[config.mk]
export PLATFORM = asap7
export DESIGN_NAME = serial_addsub_ctrl
export DESIGN_NICKNAME = d
export VERILOG_FILES = /design/src/rtl/serial_addsub_pkg.sv /design/src/rtl/serial_addsub_ctrl_fulladder.sv /design/src/rtl/serial_addsub_ctrl.sv
export SDC_FILE = /design/constraint.sdc
export NUM_CORES = 1
export LEC_CHECK = 0
export BUFFER_PORTS_ARGS = -buffer_cell BUFx2_ASAP7_75t_R
export CORE_UTILIZATION = 40
export CORNER = WC
export CTS_CLUSTER_SIZE = 14
export DETAILED_ROUTE_END_ITERATION = 8
export PLACE_DENSITY = 0.73
export SETUP_SLACK_MARGIN = 30.0
export SLEW_MARGIN = 40
export SYNTH_ARGS = -nofsm -noshare
export SYNTH_HDL_FRONTEND = slang
export SYNTH_HIERARCHICAL = 1
export SYNTH_MINIMUM_KEEP_SIZE = 0
export SYNTH_SLANG_ARGS = --single-unit
export TNS_END_PERCENT = 10
[constraint.sdc]
# times in ps, capacitances in fF
create_clock -name clk -period 525 [get_ports clk]
set_input_delay 52.5 -clock clk [delete_from_list [all_inputs] [get_ports clk]]
set_output_delay 52.5 -clock clk [all_outputs]
set_load 5 [all_outputs]
[src/rtl/serial_addsub_pkg.sv]
// Shared types and constants for the bit-serial add/subtract sequencer.
package serial_addsub_pkg;

    // Controller phases: waiting for a request, shifting bits, holding a result.
    typedef enum logic [1:0] {
        IDLE = 2'd0,
        RUN  = 2'd1,
        DONE = 2'd2
    } state_t;

    localparam logic OP_ADD = 1'b0;
    localparam logic OP_SUB = 1'b1;

    // Signed overflow of a two's-complement add: carry into MSB differs from carry out.
    function automatic logic signed_ovf(input logic cin_msb, input logic cout_msb);
        return cin_msb ^ cout_msb;
    endfunction

endpackage

[src/rtl/serial_addsub_ctrl_fulladder.sv]
// Single-bit full adder slice time-shared by the serial sequencer.
module fulladder (
    input  logic x,
    input  logic y,
    input  logic cin,
    output logic A,
    output logic cout
);

    assign A    = x ^ y ^ cin;
    assign cout = (x & y) | (cin & (x ^ y));

endmodule

[src/rtl/serial_addsub_ctrl.sv]
// Bit-serial add/subtract sequencer: one WIDTH-bit result in WIDTH cycles
// using a single shared full adder slice, valid/ready on both sides.
// Optional macro SERIAL_ADDSUB_OVF_EN adds the signed-overflow output ovf.
module serial_addsub_ctrl
    import serial_addsub_pkg::*;
#(
    parameter int WIDTH = 16
) (
    input  logic             clk,
    input  logic             rst,
    input  logic             start_valid,
    output logic             start_ready,
    input  logic             op,
    input  logic [WIDTH-1:0] a,
    input  logic [WIDTH-1:0] b,
    output logic             res_valid,
    input  logic             res_ready,
    output logic [WIDTH-1:0] result,
    output logic             carry_out,
    output logic             busy
`ifdef SERIAL_ADDSUB_OVF_EN
    ,
    output logic             ovf
`endif
);

    localparam int CNT_W = (WIDTH > 2) ? $clog2(WIDTH) : 1;
    localparam logic [CNT_W-1:0] CNT_LAST = CNT_W'(WIDTH - 1);
    localparam logic [CNT_W-1:0] CNT_ONE  = CNT_W'(1'b1);
    localparam logic [CNT_W-1:0] CNT_ZERO = CNT_W'(1'b0);

    state_t             state_q, state_d;
    logic [WIDTH-1:0]   a_sh_q, a_sh_d;
    logic [WIDTH-1:0]   b_sh_q, b_sh_d;
    logic [WIDTH-1:0]   result_q, result_d;
    logic               carry_q, carry_d;
    logic               carry_out_q, carry_out_d;
    logic [CNT_W-1:0]   cnt_q, cnt_d;
    logic               sum_s;
    logic               cout_s;
`ifdef SERIAL_ADDSUB_OVF_EN
    logic               ovf_q, ovf_d;
`endif

    fulladder u_slice (
        .x    (a_sh_q[0]),
        .y    (b_sh_q[0]),
        .cin  (carry_q),
        .A    (sum_s),
        .cout (cout_s)
    );

    // State register.
    always_ff @(posedge clk or posedge rst) begin
        if (rst) begin
            state_q <= IDLE;
        end else begin
            state_q <= state_d;
        end
    end

    // Datapath registers: operand shifters, carry, bit counter and result.
    always_ff @(posedge clk or posedge rst) begin
        if (rst) begin
            a_sh_q      <= {WIDTH{1'b0}};
            b_sh_q      <= {WIDTH{1'b0}};
            result_q    <= {WIDTH{1'b0}};
            carry_q     <= 1'b0;
            carry_out_q <= 1'b0;
            cnt_q       <= CNT_ZERO;
`ifdef SERIAL_ADDSUB_OVF_EN
            ovf_q       <= 1'b0;
`endif
        end else begin
            a_sh_q      <= a_sh_d;
            b_sh_q      <= b_sh_d;
            result_q    <= result_d;
            carry_q     <= carry_d;
            carry_out_q <= carry_out_d;
            cnt_q       <= cnt_d;
`ifdef SERIAL_ADDSUB_OVF_EN
            ovf_q       <= ovf_d;
`endif
        end
    end

    // Next-state and datapath update; subtraction is a + ~b + 1 with the +1 as carry-in.
    always_comb begin
        state_d     = state_q;
        a_sh_d      = a_sh_q;
        b_sh_d      = b_sh_q;
        result_d    = result_q;
        carry_d     = carry_q;
        carry_out_d = carry_out_q;
        cnt_d       = cnt_q;
`ifdef SERIAL_ADDSUB_OVF_EN
        ovf_d       = ovf_q;
`endif
        case (state_q)
            IDLE: begin
                if (start_valid) begin
                    a_sh_d  = a;
                    b_sh_d  = (op == OP_SUB) ? ~b : b;
                    carry_d = (op == OP_SUB);
                    cnt_d   = CNT_ZERO;
                    state_d = RUN;
                end else begin
                    state_d = IDLE;
                end
            end
            RUN: begin
                a_sh_d   = {1'b0, a_sh_q[WIDTH-1:1]};
                b_sh_d   = {1'b0, b_sh_q[WIDTH-1:1]};
                result_d = {sum_s, result_q[WIDTH-1:1]};
                carry_d  = cout_s;
                cnt_d    = cnt_q + CNT_ONE;
                if (cnt_q == CNT_LAST) begin
                    carry_out_d = cout_s;
`ifdef SERIAL_ADDSUB_OVF_EN
                    ovf_d       = signed_ovf(carry_q, cout_s);
`endif
                    state_d     = DONE;
                end else begin
                    state_d = RUN;
                end
            end
            DONE: begin
                if (res_ready) begin
                    state_d = IDLE;
                end else begin
                    state_d = DONE;
                end
            end
            default: begin
                state_d = IDLE;
            end
        endcase
    end

    assign start_ready = (state_q == IDLE);
    assign res_valid   = (state_q == DONE);
    assign busy        = (state_q != IDLE);
    assign result      = result_q;
    assign carry_out   = carry_out_q;
`ifdef SERIAL_ADDSUB_OVF_EN
    assign ovf         = ovf_q;
`endif

endmodule
[asap7_excerpts/config.mk]
# Excerpt of asap7/config.mk
# A value set with ?= is a default, which the design's own settings replace.
export DONT_USE_CELLS          = *x1p*_ASAP7* *xp*_ASAP7*
export DONT_USE_CELLS          += SDF* ICG*
export IO_PLACER_H             ?= M4
export IO_PLACER_V             ?= M5
export MIN_ROUTING_LAYER       ?= M2
export MIN_CLK_ROUTING_LAYER   ?= M4
export MAX_ROUTING_LAYER       ?= M7
[asap7_excerpts/tech.lef]
# Excerpt of asap7/lef/asap7_tech_1x_201209.lef
LAYER M1
  TYPE ROUTING ;
  DIRECTION VERTICAL ;
  PITCH 0.036 ;
  WIDTH 0.018 ;
END M1
LAYER M2
  TYPE ROUTING ;
  DIRECTION HORIZONTAL ;
  WIDTH 0.018 ;
  PITCH 0.045 0.036 ;
END M2
LAYER M3
  TYPE ROUTING ;
  DIRECTION VERTICAL ;
  PITCH 0.036 ;
  WIDTH 0.018 ;
END M3
LAYER M4
  TYPE ROUTING ;
  DIRECTION HORIZONTAL ;
  PITCH 0.048 ;
  WIDTH 0.024 ;
END M4
LAYER M5
  TYPE ROUTING ;
  DIRECTION VERTICAL ;
  PITCH 0.048 ;
  WIDTH 0.024 ;
END M5
LAYER M6
  TYPE ROUTING ;
  DIRECTION HORIZONTAL ;
  PITCH 0.064 ;
  WIDTH 0.032 ;
END M6
LAYER M7
  TYPE ROUTING ;
  DIRECTION VERTICAL ;
  PITCH 0.064 ;
  WIDTH 0.032 ;
  TYPE ROUTING ;
  DIRECTION VERTICAL ;
END M7
# Excerpt of asap7/lef/asap7sc7p5t_28_R_1x_220121a.lef
SITE asap7sc7p5t
  CLASS CORE ;
  SIZE 0.054 BY 0.270 ;
END asap7sc7p5t
[asap7_excerpts/setRC.tcl]
# Excerpt of asap7/setRC.tcl
# kohm/um and fF/um, for estimates until the routed wires are extracted.
set_layer_rc -layer M2 -resistance 4.62311E-02 -capacitance 1.84542E-01
set_layer_rc -layer M3 -resistance 3.63251E-02 -capacitance 1.53955E-01
set_layer_rc -layer M4 -resistance 2.03083E-02 -capacitance 1.89434E-01
set_layer_rc -layer M5 -resistance 1.93005E-02 -capacitance 1.71593E-01
set_layer_rc -layer M6 -resistance 1.18619E-02 -capacitance 1.76146E-01
set_layer_rc -layer M7 -resistance 1.25311E-02 -capacitance 1.47030E-01
set_wire_rc -signal -resistance 3.23151E-02 -capacitance 1.73323E-01
set_wire_rc -clock -resistance 5.13971E-02 -capacitance 1.44549E-01
[asap7_excerpts/cells.lib]
/* Parts of the Liberty data used for synthesis and timing (excerpt, values as in the source). It
   holds, for a selection of cell families, the type with the most total area after synthesis of run
   1. Some cells of the worst setup path after layout of run 1 are included. Delay tables are given
   for some arcs of that path, cut to the rows and columns near its slews and loads. Further tables
   are examples, with their first few index points only. All files have the units and conditions of
   the first. Other cells, attributes and tables are omitted. */
/* asap7/lib/NLDM/asap7sc7p5t_AO_RVT_SS_nldm_211120.lib.gz */
library (asap7sc7p5t_AO_RVT_SS_nldm_211120) {
  delay_model : table_lookup;
  capacitive_load_unit (1,ff);
  leakage_power_unit : "1pW";
  time_unit : "1ps";
  voltage_unit : "1V";
  input_threshold_pct_fall : 50;
  input_threshold_pct_rise : 50;
  nom_temperature : 100;
  nom_voltage : 0.63;
  output_threshold_pct_fall : 50;
  output_threshold_pct_rise : 50;
  slew_lower_threshold_pct_fall : 10;
  slew_lower_threshold_pct_rise : 10;
  slew_upper_threshold_pct_fall : 90;
  slew_upper_threshold_pct_rise : 90;
  operating_conditions (PVT_0P63V_100C) {
    process : 1;
    temperature : 100;
    voltage : 0.63;
  }
  cell (AOI22x1_ASAP7_75t_R) {
    area : 0.1458;
    leakage_power () {
      value : 2312.98;
    }
    pin (Y) {
      direction : output;
      function : "(!A1 * !B1) + (!A1 * !B2) + (!A2 * !B1) + (!A2 * !B2)";
      max_capacitance : 46.08;
    }
    pin (A1) {
      direction : input;
      capacitance : 0.987656;
    }
    pin (A2) {
      direction : input;
      capacitance : 1.12209;
    }
    pin (B1) {
      direction : input;
      capacitance : 0.901128;
    }
    pin (B2) {
      direction : input;
      capacitance : 1.03835;
    }
  }
}
/* asap7/lib/NLDM/asap7sc7p5t_INVBUF_RVT_SS_nldm_220122.lib.gz */
library (asap7sc7p5t_INVBUF_RVT_SS_nldm_211120) {
  lu_table_template (delay_template_7x7_x1) {
    variable_1 : input_net_transition;
    variable_2 : total_output_net_capacitance;
  }
  cell (BUFx2_ASAP7_75t_R) {
    area : 0.0729;
    pin (Y) {
      direction : output;
      function : "A";
      max_capacitance : 92.16;
      timing () {
        related_pin : "A";
        timing_sense : positive_unate;
        timing_type : combinational;
        cell_fall (delay_template_7x7_x1) {
          index_1 ("10, 20, 40");
          index_2 ("2.88, 5.76, 11.52");
          values ( \
            "33.9744, 41.8852, 56.3616", \
            "37.607, 45.5072, 60.0092", \
            "44.6455, 52.5143, 66.8659" \
          );
        }
      }
    }
    pin (A) {
      direction : input;
      capacitance : 0.5065;
    }
  }
  cell (BUFx4f_ASAP7_75t_R) {
    area : 0.11664;
    pin (Y) {
      direction : output;
      function : "A";
      max_capacitance : 184.32;
      timing () {
        related_pin : "A";
        timing_sense : positive_unate;
        timing_type : combinational;
        cell_rise (delay_template_7x7_x1) {
          index_1 ("40, 80");
          index_2 ("23.04, 46.08, 92.16");
          values ( \
            "69.0199, 106.166, 180.227", \
            "78.9645, 116.058, 190.084" \
          );
        }
      }
    }
    pin (A) {
      direction : input;
      capacitance : 0.948612;
    }
  }
  cell (INVx1_ASAP7_75t_R) {
    area : 0.04374;
    pin (Y) {
      direction : output;
      function : "!A";
      max_capacitance : 46.08;
      timing () {
        related_pin : "A";
        timing_sense : negative_unate;
        timing_type : combinational;
        cell_fall (delay_template_7x7_x1) {
          index_1 ("10, 20, 40");
          index_2 ("0.72, 1.44");
          values ( \
            "10.0385, 13.475", \
            "13.3213, 17.2632", \
            "17.9629, 23.5335" \
          );
        }
      }
    }
    pin (A) {
      direction : input;
      capacitance : 0.578766;
    }
  }
}
/* asap7/lib/NLDM/asap7sc7p5t_OA_RVT_SS_nldm_211120.lib.gz */
library (asap7sc7p5t_OA_RVT_SS_nldm_211120) {
  cell (OA21x2_ASAP7_75t_R) {
    area : 0.10206;
    leakage_power () {
      value : 2495.68;
    }
    pin (Y) {
      direction : output;
      function : "(A1 * B) + (A2 * B)";
      max_capacitance : 92.16;
    }
    pin (A1) {
      direction : input;
      capacitance : 0.513005;
    }
    pin (A2) {
      direction : input;
      capacitance : 0.542924;
    }
    pin (B) {
      direction : input;
      capacitance : 0.531608;
    }
  }
}
/* asap7/lib/NLDM/asap7sc7p5t_SEQ_RVT_SS_nldm_220123.lib */
library (asap7sc7p5t_SEQ_RVT_SS_nldm_220123) {
  lu_table_template (delay_template_7x7) {
    variable_1 : input_net_transition;
    variable_2 : total_output_net_capacitance;
  }
  power_lut_template (passive_power_template_7x1) {
    variable_1 : input_transition_time;
  }
  cell (DFFASRHQNx1_ASAP7_75t_R) {
    area : 0.37908;
    leakage_power () {
      value : 4004.39;
    }
    pin (QN) {
      direction : output;
      function : "IQN";
      max_capacitance : 46.08;
      timing () {
        related_pin : "CLK";
        timing_sense : non_unate;
        timing_type : rising_edge;
        cell_rise (delay_template_7x7) {
          index_1 ("40, 80, 160");
          index_2 ("1.44, 2.88, 5.76");
          values ( \
            "96.0466, 109.524, 131.846", \
            "106.946, 120.426, 142.748", \
            "122.371, 135.837, 158.144" \
          );
        }
      }
    }
    pin (CLK) {
      direction : input;
      capacitance : 0.433982;
      internal_power () {
        when : "(!D * !RESETN * !SETN * !QN)";
        rise_power (passive_power_template_7x1) {
          index_1 ("5, 10, 20");
          values ( \
            "0.212268, 0.210696, 0.208206" \
          );
        }
      }
    }
    pin (D) {
      direction : input;
      capacitance : 0.527811;
    }
    pin (RESETN) {
      direction : input;
      capacitance : 0.704025;
    }
    pin (SETN) {
      direction : input;
      capacitance : 1.02641;
    }
    ff (IQN,IQNN) {
      clear : "!SETN";
      clocked_on : "CLK";
      next_state : "!D";
      preset : "!RESETN";
    }
  }
}
/* asap7/lib/NLDM/asap7sc7p5t_SIMPLE_RVT_SS_nldm_211120.lib.gz */
library (asap7sc7p5t_SIMPLE_RVT_SS_nldm_211120) {
  lu_table_template (delay_template_7x7_x1) {
    variable_1 : input_net_transition;
    variable_2 : total_output_net_capacitance;
  }
  power_lut_template (power_template_7x7_x1) {
    variable_1 : input_transition_time;
    variable_2 : total_output_net_capacitance;
  }
  cell (AND2x4_ASAP7_75t_R) {
    area : 0.1458;
    pin (Y) {
      direction : output;
      function : "(A * B)";
      max_capacitance : 184.32;
      timing () {
        related_pin : "B";
        timing_sense : positive_unate;
        timing_type : combinational;
        cell_rise (delay_template_7x7_x1) {
          index_1 ("80, 160");
          index_2 ("2.88, 5.76");
          values ( \
            "46.6679, 52.425", \
            "58.7975, 64.7971" \
          );
        }
      }
    }
    pin (A) {
      direction : input;
      capacitance : 0.952813;
    }
    pin (B) {
      direction : input;
      capacitance : 0.914873;
    }
  }
  cell (AND3x1_ASAP7_75t_R) {
    area : 0.08748;
    leakage_power () {
      value : 1507.8;
    }
    pin (Y) {
      direction : output;
      function : "(A * B * C)";
      max_capacitance : 46.08;
    }
    pin (A) {
      direction : input;
      capacitance : 0.548668;
    }
    pin (B) {
      direction : input;
      capacitance : 0.511133;
    }
    pin (C) {
      direction : input;
      capacitance : 0.510343;
    }
  }
  cell (XNOR2x2_ASAP7_75t_R) {
    area : 0.16038;
    leakage_power () {
      value : 3279.96;
    }
    pin (Y) {
      direction : output;
      function : "(A * B) + (!A * !B)";
      max_capacitance : 92.16;
      internal_power () {
        related_pin : "B";
        when : "!A";
        rise_power (power_template_7x7_x1) {
          index_1 ("5, 10, 20");
          index_2 ("1.44, 2.88");
          values ( \
            "0.379542, 0.384957", \
            "0.376069, 0.38137", \
            "0.372643, 0.377975" \
          );
        }
      }
    }
    pin (A) {
      direction : input;
      capacitance : 0.902191;
    }
    pin (B) {
      direction : input;
      capacitance : 0.858791;
    }
  }
}
# --- After elaboration in Yosys (flattened, before gate mapping) ---
# Index checks and enable logic that the tools add are counted.
totals:
  register_bits: 56
  out_inout_bits: 20
op_classes:
  n_mux: 13
  add_sub_neg: 1
  n_eq_ne: 4
  n_reduce_logical: 5
  bitwise_logic: 6
ops:
  columns: ["op", "count"]
  rows:
  - ["one-hot mux 16 bit (2 select lines)", 2]
  - ["2-to-1 mux 16 bit", 3]
  - ["NOT 16 bit", 1]
  - ["one-hot mux 4 bit (2 select lines)", 1]
  - ["one-hot mux 2 bit (3 select lines)", 1]
  - ["adder 4 x 1 -> 4 bit, second input constant", 1]
  - ["== test 4 bit, second input constant", 1]
  - ["2-to-1 mux 2 bit", 2]
  - ["2-to-1 mux 4 bit", 1]
  - ["AND reduction 2 bit", 2]
  - ["nonzero test 2 bit", 2]
  - ["AND 1 bit", 2]
  - ["== test 2 x 1 -> 1 bit, second input constant", 1]
  - ["== test 2 bit, second input constant", 1]
  - ["logical NOT 2 bit", 1]
  - ["2-to-1 mux 1 bit", 2]
  - ["!= test 2 bit, second input constant", 1]
  - ["one-hot mux 1 bit (2 select lines)", 1]
  - ["bitwise XOR 1 bit", 2]
  - ["bitwise OR 1 bit", 1]

# --- Logic depth before layout (Yosys ltp) ---
# Gate-level depths: netlist of run 1.
logic_depth:
  word_depth: 4
  mapped_depth: 6
  ltp_nobuf: 5

# --- Hierarchy ---
# The synthesis of run 1 kept the hierarchy.
by_module_without_submodules:
  columns: ["module", "cells_per_inst", "seq_area_each_um2", "n_inst", "area_per_inst_um2"]
  rows:
  - ["serial_addsub_ctrl", 280, 21.228, 1, 43.448]
  - ["fulladder", 3, 0.000, 1, 0.350]

# --- Least setup slack after synthesis of run 1 ---
# Ideal clock, no wire load.
synth_timing:
  path_type: "register to register"
  start: "register state_q[0]"
  end: "register result_q[15] (netlist: result[15])"
  required_ps: 490.3
  n_path_buf: 3
  arrival_time_ps: 286.3
  setup_slack_ps: 204.0
  path_stages_with_launch: 7
  cell_sequence: "DFFASRHQNx1 BUFx12f INVx5 BUFx6f AND2x4 BUFx3 OA21x2"
synth_between:
  elab_chain_len: 1
synth_rtl:
  columns: ["element", "line_no", "text"]
  rows:
  - ["start: declaration", "serial_addsub_ctrl.sv:32", "state_t state_q, state_d;"]
  - ["start signal: assignment", "serial_addsub_ctrl.sv:58", "state_q <= state_d;"]
  - ["== test 2 x 1 -> 1 bit", "serial_addsub_ctrl.sv:99", "case (state_q)"]
  - ["end signal: assignment", "serial_addsub_ctrl.sv:67", "result_q <= {WIDTH{1'b0}};"]
  - ["end signal: assignment", "serial_addsub_ctrl.sv:77", "result_q <= result_d;"]
  - ["end: declaration", "serial_addsub_ctrl.sv:35", "logic [WIDTH-1:0] result_q, result_d;"]
# Every way passes these cells.
# A chain may end at the register's enable or synchronous reset.

# --- Final worst setup path of run 1 ---
layout_timing:
  start: "register state_q[0]"
  end: "output port busy"
layout_between:
  elab_chain_len: 1
layout_rtl:
  columns: ["element", "line_no", "text"]
  rows:
  - ["nonzero test 2 bit", "serial_addsub_ctrl.sv:142", "assign busy = (state_q != IDLE);"]
  - ["end: declaration", "serial_addsub_ctrl.sv:20", "output logic busy"]
# Every way passes these cells.

# --- Use of the excerpt's cells after synthesis of run 1 ---
synth_cell_usage:
  columns: ["cell", "count", "area_um2"]
  rows:
  - ["DFFASRHQNx1", 56, 21.228]
  - ["XNOR2x2", 15, 2.406]
  - ["AOI22x1", 14, 2.041]
  - ["OA21x2", 20, 2.041]
  - ["AND3x1", 21, 1.837]
  - ["INVx1", 41, 1.793]
  - ["BUFx2", 8, 0.583]
  - ["AND2x4", 2, 0.292]
  - ["BUFx4f", 1, 0.117]
  - ["types not in the excerpt (25)", 105, 11.460]
  - ["total", 283, 43.798]

# --- Worst setup path after layout of run 1, arc by arc ---
# Extracted parasitics: loads include the wires, and delays are computed at the effective capacitance, not at the whole load.
layout_launch:
  path_type: "register to output"
  launch_clk_at_ps: 87.8
layout_path_arcs:
  columns: ["cell", "pins", "edges", "input_wire_delay_ps", "input_transition_ps", "load_cap_fF", "arc_delay_ps"]
  rows:
  - ["DFFASRHQNx1", "CLK to QN", "rise to rise", 0.0, 74.8, 3.81, 126.2]
  - ["BUFx4f", "A to Y", "rise to rise", 0.1, 76.5, 30.08, 80.9]
  - ["AND2x4", "B to Y", "rise to rise", 16.8, 133.3, 4.08, 57.1]
  - ["INVx1", "A to Y", "rise to fall", 0.3, 26.1, 1.00, 16.4]
  - ["BUFx2", "A to Y", "fall to fall", 0.1, 16.8, 5.11, 42.3]
layout_path_end:
  arrival_time_ps: 428.5
  required_ps: 472.5
  setup_slack_ps: 44.0

==> results of run 1 <==
-- report_power, final --
part / switching, mW / internal (mW)
combinational: 0.143 / 0.134
sequential: 0.0267 / 0.159
clock: 0.0296 / 0.00916
total: 0.199 / 0.302
-- registers in the layout, indices dropped and copies added, names as in the netlist --
register and flops:
a_sh_q 16, state_q 2, result 16, cnt_q 4, carry_q 1, b_sh_q 16
carry_out 1
-- layer usage --
metal | vias to the layer above | part of all wire, %
M1 | 1103 | -
M2 | 1639 | 39
M3 | 170 | 47
M4 | 30 | 10
M5 | 0 | 2.6
M6 | 0 | 0
M7 | - | 0
-- worst max-delay path by stage --
stage	startpoint	endpoint	slack (ps)
2_1_floorplan	state_q[0]	result[15]	204
3_3_place_gp	state_q[0]	cnt_q[3]	122
3_5_place_dp	state_q[0]	cnt_q[3]	117
4_1_cts	state_q[0]	busy	32
5_1_grt	state_q[0]	busy	25
6_report	state_q[0]	busy	44
-- cell families after synthesis --
logic type      after synthesis
compound gates               79
buf+inv                      77
flops                        56
simple gates                 53
xor+xnor                     16
fa+ha+maj                     1
other cells                   1
-- area by class of cell --
type | count | area [sq um]
repair buffers | 66 | 4.90
multi-input cells | 149 | 17.4
inverters | 55 | 2.76
clock inverters | 2 | 0.146
tie cells | 56 | 2.45
flip-flops and latches | 56 | 21.2
fillers | 560 | 55.5
well taps | 76 | 2.22
clock buffers | 5 | 0.365
-- what timing repair did --
item,CTS,global route
hold endpoints to repair,11,1
hold buffers,4,1
resized for setup,1,2
setup endpoints to repair,1,3
-- synth_stat cells (2+ instances only) --
library cell and n:
INVx2 11, OR3x1 18, OA22x2 5, BUFx6f 5, AOI22x1 14, NAND2x2 2, DFFASRHQNx1 56, INVx1 41
NAND2x1 2, BUFx12f 2, BUFx2 8, AND2x4 2, BUFx3 6, AO21x1 20, OAI22x1 6, AND3x1 21
OA222x2 10, INVx3 2, OA21x2 20, NOR2x1 4, XNOR2x2 15
-- through the flow --
| step | std cells | setup slack [ps] | power [mW] | hold WS (ps) |
|---|---|---|---|---|
| detailed placement | 453 | 117 | 0.466 | 83.0 |
| floorplan | 338 | 204 | 0.437 | 63.4 |
| global placement | 451 | 122 | 0.460 | 82.4 |
| finish | 465 | 44.0 | 0.502 | 10.5 |
| global route | 465 | 24.6 | 0.522 | 2.21 |
| CTS | 464 | 32.3 | 0.503 | 1.52 |
-- worst reg2reg max path, stage by stage (launching register included) --
cell	delay [ps]
DFFASRHQNx1	133
BUFx4f	74
AND2x4	73
NAND2x2	41
AND3x1	50
AO21x1	24
==> summary.txt, run 1 <==
Timing
  • RSZ-0062 raised after global routing: true
  • Final setup fails: 0
  • Worst slew pin tran: 165 ps
  • Peak Freq: 2080 MHz
  • Worst clock skew on the final layout: 9.96 ps
  • Period utilization: 91.6%
  • Max-slew headroom: 48.5%
  • Tmin final: 481 ps
  • Fin. Hold Viols: 0
  • Setup TNS: 0 ps
  • Pins Over Slew Limit: 0

Worst setup path
  • Slowest cell on crit path: DFFASRHQNx1
  • Setup crit start kind: register
  • Critical Path AT: 428 ps
  • WP depth: 4
  • Setup crit end kind: output port
  • Worst Reg2Reg Path Length in Cells: 5
  • WS Path Type: register to output port
  • R2R Setup Slk: about 110 ps
  • Kind of cell adding the most delay to the critical path: buffers and inverters
  • Worst-path cell chain: BUFx4f -> AND2x4 -> INVx1 -> BUFx2
  • Reg2Reg Capture Point: cnt_q[3]
  • Worst path buffer plus inverter count: 3
  • RR Startpoint: state_q[0]
  • Data required time at the worst endpoint: 473 ps
  • Max stage delay on crit path: around 130 ps
  • Crit-path max FO: between 40 and 50

Layout
  • Most common cell after layout, fill and taps aside: BUFx2
  • Core Util, Final: 48.1%
  • Final net count: 427
  • Share of cells above drive strength 1: about 37%
  • Leading cell types in the layout, fill and taps excluded: BUFx2 (67), DFFASRHQNx1 (56), TIEHIx1 (56)
  • N_diodes: 0
  • Design area: between 50 and 60 sq um
  • Area Growth Syn to Fin: 17.4%

Global routing
  • GRT overflow: 0
  • M4 GRT Util: 2.70%
  • Grt M3 use: 11.4%
  • Vias in the first global route: 2728
  • M2 usage in global routing: ~16%
  • All-Layer GR Usage: under 10%
  • Largest net degree at the start of global routing: 57
  • First-pass GRT wire length: approximately 1300 um
  • Most used routing layer: M2

Logic synthesis
  • Post-synth cell types: 34
  • Yosys top cell area share: between 40% and 50%
  • Predominant post-synthesis flop cell: DFFASRHQNx1
  • XOR/XNOR Fraction of Synth Area: 5.89%
  • Post-synthesis compound-gate area fraction: between 20% and 30%
  • Largest cells by area after synthesis: DFFASRHQNx1 (48%), XNOR2x2 (5.5%), AOI22x1 (4.7%), OA21x2 (4.7%), AND3x1 (4.2%)
  • Mapped Cells: between 200 and 300
  • Warnings, synthesis: 33
  • Synthesized-area fraction occupied by adder cells: 0.466%
  • Largest area contributor in the netlist: DFFASRHQNx1
  • Cell Area, Synth: about 44 sq um
  • Seq/Total Area, Yosys: 48.5%
  • Syn avg cell area: 0.155 sq um
  • Synthesized flop and latch total: 56
  • Post-synth ARST share: 100%
  • Post-synthesis simple-gate area fraction: 11.2%
  • Main combinational cell family by area after synthesis: compound AO/OA/AOI/OAI gates

Drt
  • Routed WL: 755 um
  • Routed len/inst: 1.62 um
  • Wire length on M3: roughly 360 um
  • WL M2: 298 um
  • DR vias: 2942
  • Antenna Violating Nets Remaining: 0
  • DR vias/cell: 6.33
  • DR pass1 iterations: 4
  • M4 wire len: between 70 and 80 um
  • Drt first-iter violations: 99
  • Residual DRC: 0

Clocking
  • CTS Buf Count: 5
  • Max clock buf depth: 2
  • Clock slew seen by the registers of the worst setup and hold paths: 75 ps
  • Worst skew pair latency: 88 ps
  • CTS sink cnt: 56
  • Post-CTS Repair Setup Buffers: 0
  • Clock root cell: BUFx2
  • CTS tree: built
  • Htree depth: 2

Floorplanning
  • Die ar.: between 150 and 200 sq um
  • Io pins: 57
  • Site row count: 38
  • Die width: 12.5 um
  • Core ar.: around 110 sq um
  • Starting Density: 41.0%
  • Die height: 12.5 um

Run status
  • Outcome: complete, no violations

Pwr
  • P_leak: roughly 470 nW
  • Cell area power density: 9760 nW/um^2
  • Peak VDD IR: 0.00477 V

Flow run
  • Max cap viols: 0

Worst hold path
  • Hold Crit Class: input port to register
  • Hold Path Cell Cnt: 4
  • Hold EP: b_sh_q[3]
  • Hold Startpoint: b[3]

Placed design
  • Post-DP Area: 50.5 sq um
  • Port-buffer cells: 56
  • HPWL Detailed: 537 um
  • Routability cong.: 0.509
(Power assumes the default switching activity.)
==> inputs of run 2 (changes only) <==
- CORE_UTILIZATION: 40 -> 23
- PLACE_DENSITY: 0.73 -> 0.52
==> run 2 against run 1 <==
Compared with the run above:
- routed wire length rose by 15%
- fmax rose by 5.0%
- critical path type unchanged
- via count rose by 0.61%
- register-to-register slack improved by 16 ps
- flip-flop and latch count did not move
==> summary.txt, run 2 (same netlist as run 1, synthesis figures left out) <==
Run status
  • Outcome: complete, no violations (unchanged)

Layout
  • Core Util, Final: 28.1% (was 48.1%)
  • Final net count: 427 (unchanged)
  • Most common cell after layout, fill and taps aside: BUFx2 (unchanged)
  • Leading cell types in the layout, fill and taps excluded: BUFx2 (64), DFFASRHQNx1 (56), TIEHIx1 (56) (was BUFx2 (67), DFFASRHQNx1 (56), TIEHIx1 (56))
  • Share of cells above drive strength 1: 37.0% (unchanged)
  • Area Growth Syn to Fin: 19.2% (was 17.4%)
  • N_diodes: 0 (unchanged)

Floorplanning
  • Starting Density: 23.6% (was 41.0%)
  • Die height: 15.8 um (was 12.5 um)
  • Io pins: 57 (unchanged)
  • Die ar.: 250 sq um (was 155 sq um)
  • Core ar.: 186 sq um (was 107 sq um)
  • Site row count: 50 (was 38)
  • Die width: 15.8 um (was 12.5 um)

Global routing
  • Largest net degree at the start of global routing: 46 (was 57)
  • Vias in the first global route: 2806 (was 2728)
  • GRT overflow: 0 (unchanged)
  • All-Layer GR Usage: 4.41% (was 6.28%)
  • First-pass GRT wire length: 1390 um (was 1270 um)

Timing
  • Fin. Hold Viols: 0 (unchanged)
  • Worst clock skew on the final layout: 5.75 ps (was 9.96 ps)
  • Tmin final: 458 ps (was 481 ps)
  • Worst slew pin tran: 159 ps (was 165 ps)
  • WHS: 12.4 ps (was 10.5 ps)
  • Setup TNS: 0 ps (unchanged)
  • Max-slew headroom: 50.2% (was 48.5%)
  • Period utilization: 87.2% (was 91.6%)
  • Pins Over Slew Limit: 0 (unchanged)
  • RSZ-0062 raised after global routing: false (was true)
  • Final setup fails: 0 (unchanged)
  • Peak Freq: 2180 MHz (was 2080 MHz)

Clocking
  • Clock slew seen by the registers of the worst setup and hold paths: 44 ps (was 75 ps)
  • Htree depth: 2 (unchanged)
  • CTS Buf Count: 5 (unchanged)
  • Clock root cell: BUFx4 (was BUFx2)
  • Max clock buf depth: 2 (unchanged)
  • CTS sink cnt: 56 (unchanged)
  • Worst skew pair latency: 88 ps (about the same)
  • CTS tree: built (unchanged)

Drt
  • Antenna Violating Nets Remaining: 0 (unchanged)
  • Residual DRC: 0 (unchanged)
  • Routed len/inst: 1.78 um (was 1.62 um)
  • DR vias: 2960 (was 2942)
  • Routed WL: 871 um (was 755 um)
  • DR vias/cell: 6.05 (was 6.33)
  • Drt first-iter violations: 74 (was 99)
  • DR pass1 iterations: 4 (unchanged)

Pwr
  • Peak VDD IR: 0.00162 V (was 0.00477 V)
  • Cell area power density: 9740 nW/um^2 (was 9760 nW/um^2)
  • P_leak: 465 nW (was 466 nW)

Worst setup path
  • WS Path Type: register to output port (unchanged)
  • Setup crit end kind: output port (unchanged)
  • Setup crit start kind: register (unchanged)
  • Critical Path AT: 405 ps (was 428 ps)
  • Data required time at the worst endpoint: 473 ps (about the same)
  • Crit-path max FO: 24 (was 44)

Placed design
  • HPWL Detailed: 632 um (was 537 um)
  • Routability cong.: 0.521 (was 0.509)
  • Port-buffer cells: 56 (unchanged)

Worst hold path
  • Hold Crit Class: input port to register (unchanged)

Flow run
  • Max cap viols: 0 (unchanged)
[run 2: cell type report]
type                            instances  area, sq um
Sequential cell                        56         21.2
Inverter                               55         2.74
Fill cell                             931          134
Clock inverter                          2        0.146
Tie cell                               56         2.45
Tap cell                              100         2.92
Multi-Input combinational cell        149         17.4
Clock buffer                            5        0.510
Timing Repair Buffer                   66         4.84
[run 2: worst paths after layout]
check	start	end	slack, ps	cells after the start
worst max-delay path	state_q[1]	res_valid	67	3
worst max register to register	state_q[1]	b_sh_q[6]	122	4
worst min-delay path	res_ready	state_q[1]	12	4
max in group asynchronous	rst	result[4]	367	4
worst min register to register	a_sh_q[3]	a_sh_q[3]	82	1
min in group asynchronous	rst	result[0]	21	3
[run 2: power breakdown]
group	internal, mW	switching [mW]	total (mW)
Clock	0.0149	0.0309	0.0458
Combinational	0.133	0.144	0.278
Sequential	0.159	0.0263	0.185
Total	0.307	0.201	0.508
[run 2: routing by layer]
metal  global-route usage (%)  wire (um)  vias up
M5                       1.39         35        0
M4                       2.19         79       35
M3                       8.20        397      153
M1                          -          -     1103
M2                       9.93        359     1669
M7                          0          0        -
M6                          0          0        0
[run 2: per-stage QoR]
step                      worst slack (ps)  total power, mW  std cells  instance area [sq um]
final                                 67.0            0.508        489                   52.2
after global routing                  46.8            0.531        489                   52.2
after CTS                             40.0            0.512        489                   52.2
after detailed placement               132            0.466        478                   51.2
after global placement                 141            0.463        478                   51.2
after floorplan                        204            0.437        338                   46.2
[run 2: what timing repair did]
action                     4_1_cts  5_1_grt
setup buffers                    0        0
gates resized for setup          0        2
hold endpoints to repair        46        0
setup endpoints to repair        0        1
hold buffers                     4        0
[run 2: critical path, cell delays in order (launching register included)]
cell and delay [ps]:
DFFASRHQNx1 142, INVx3 72, AND2x2 56, BUFx2 42
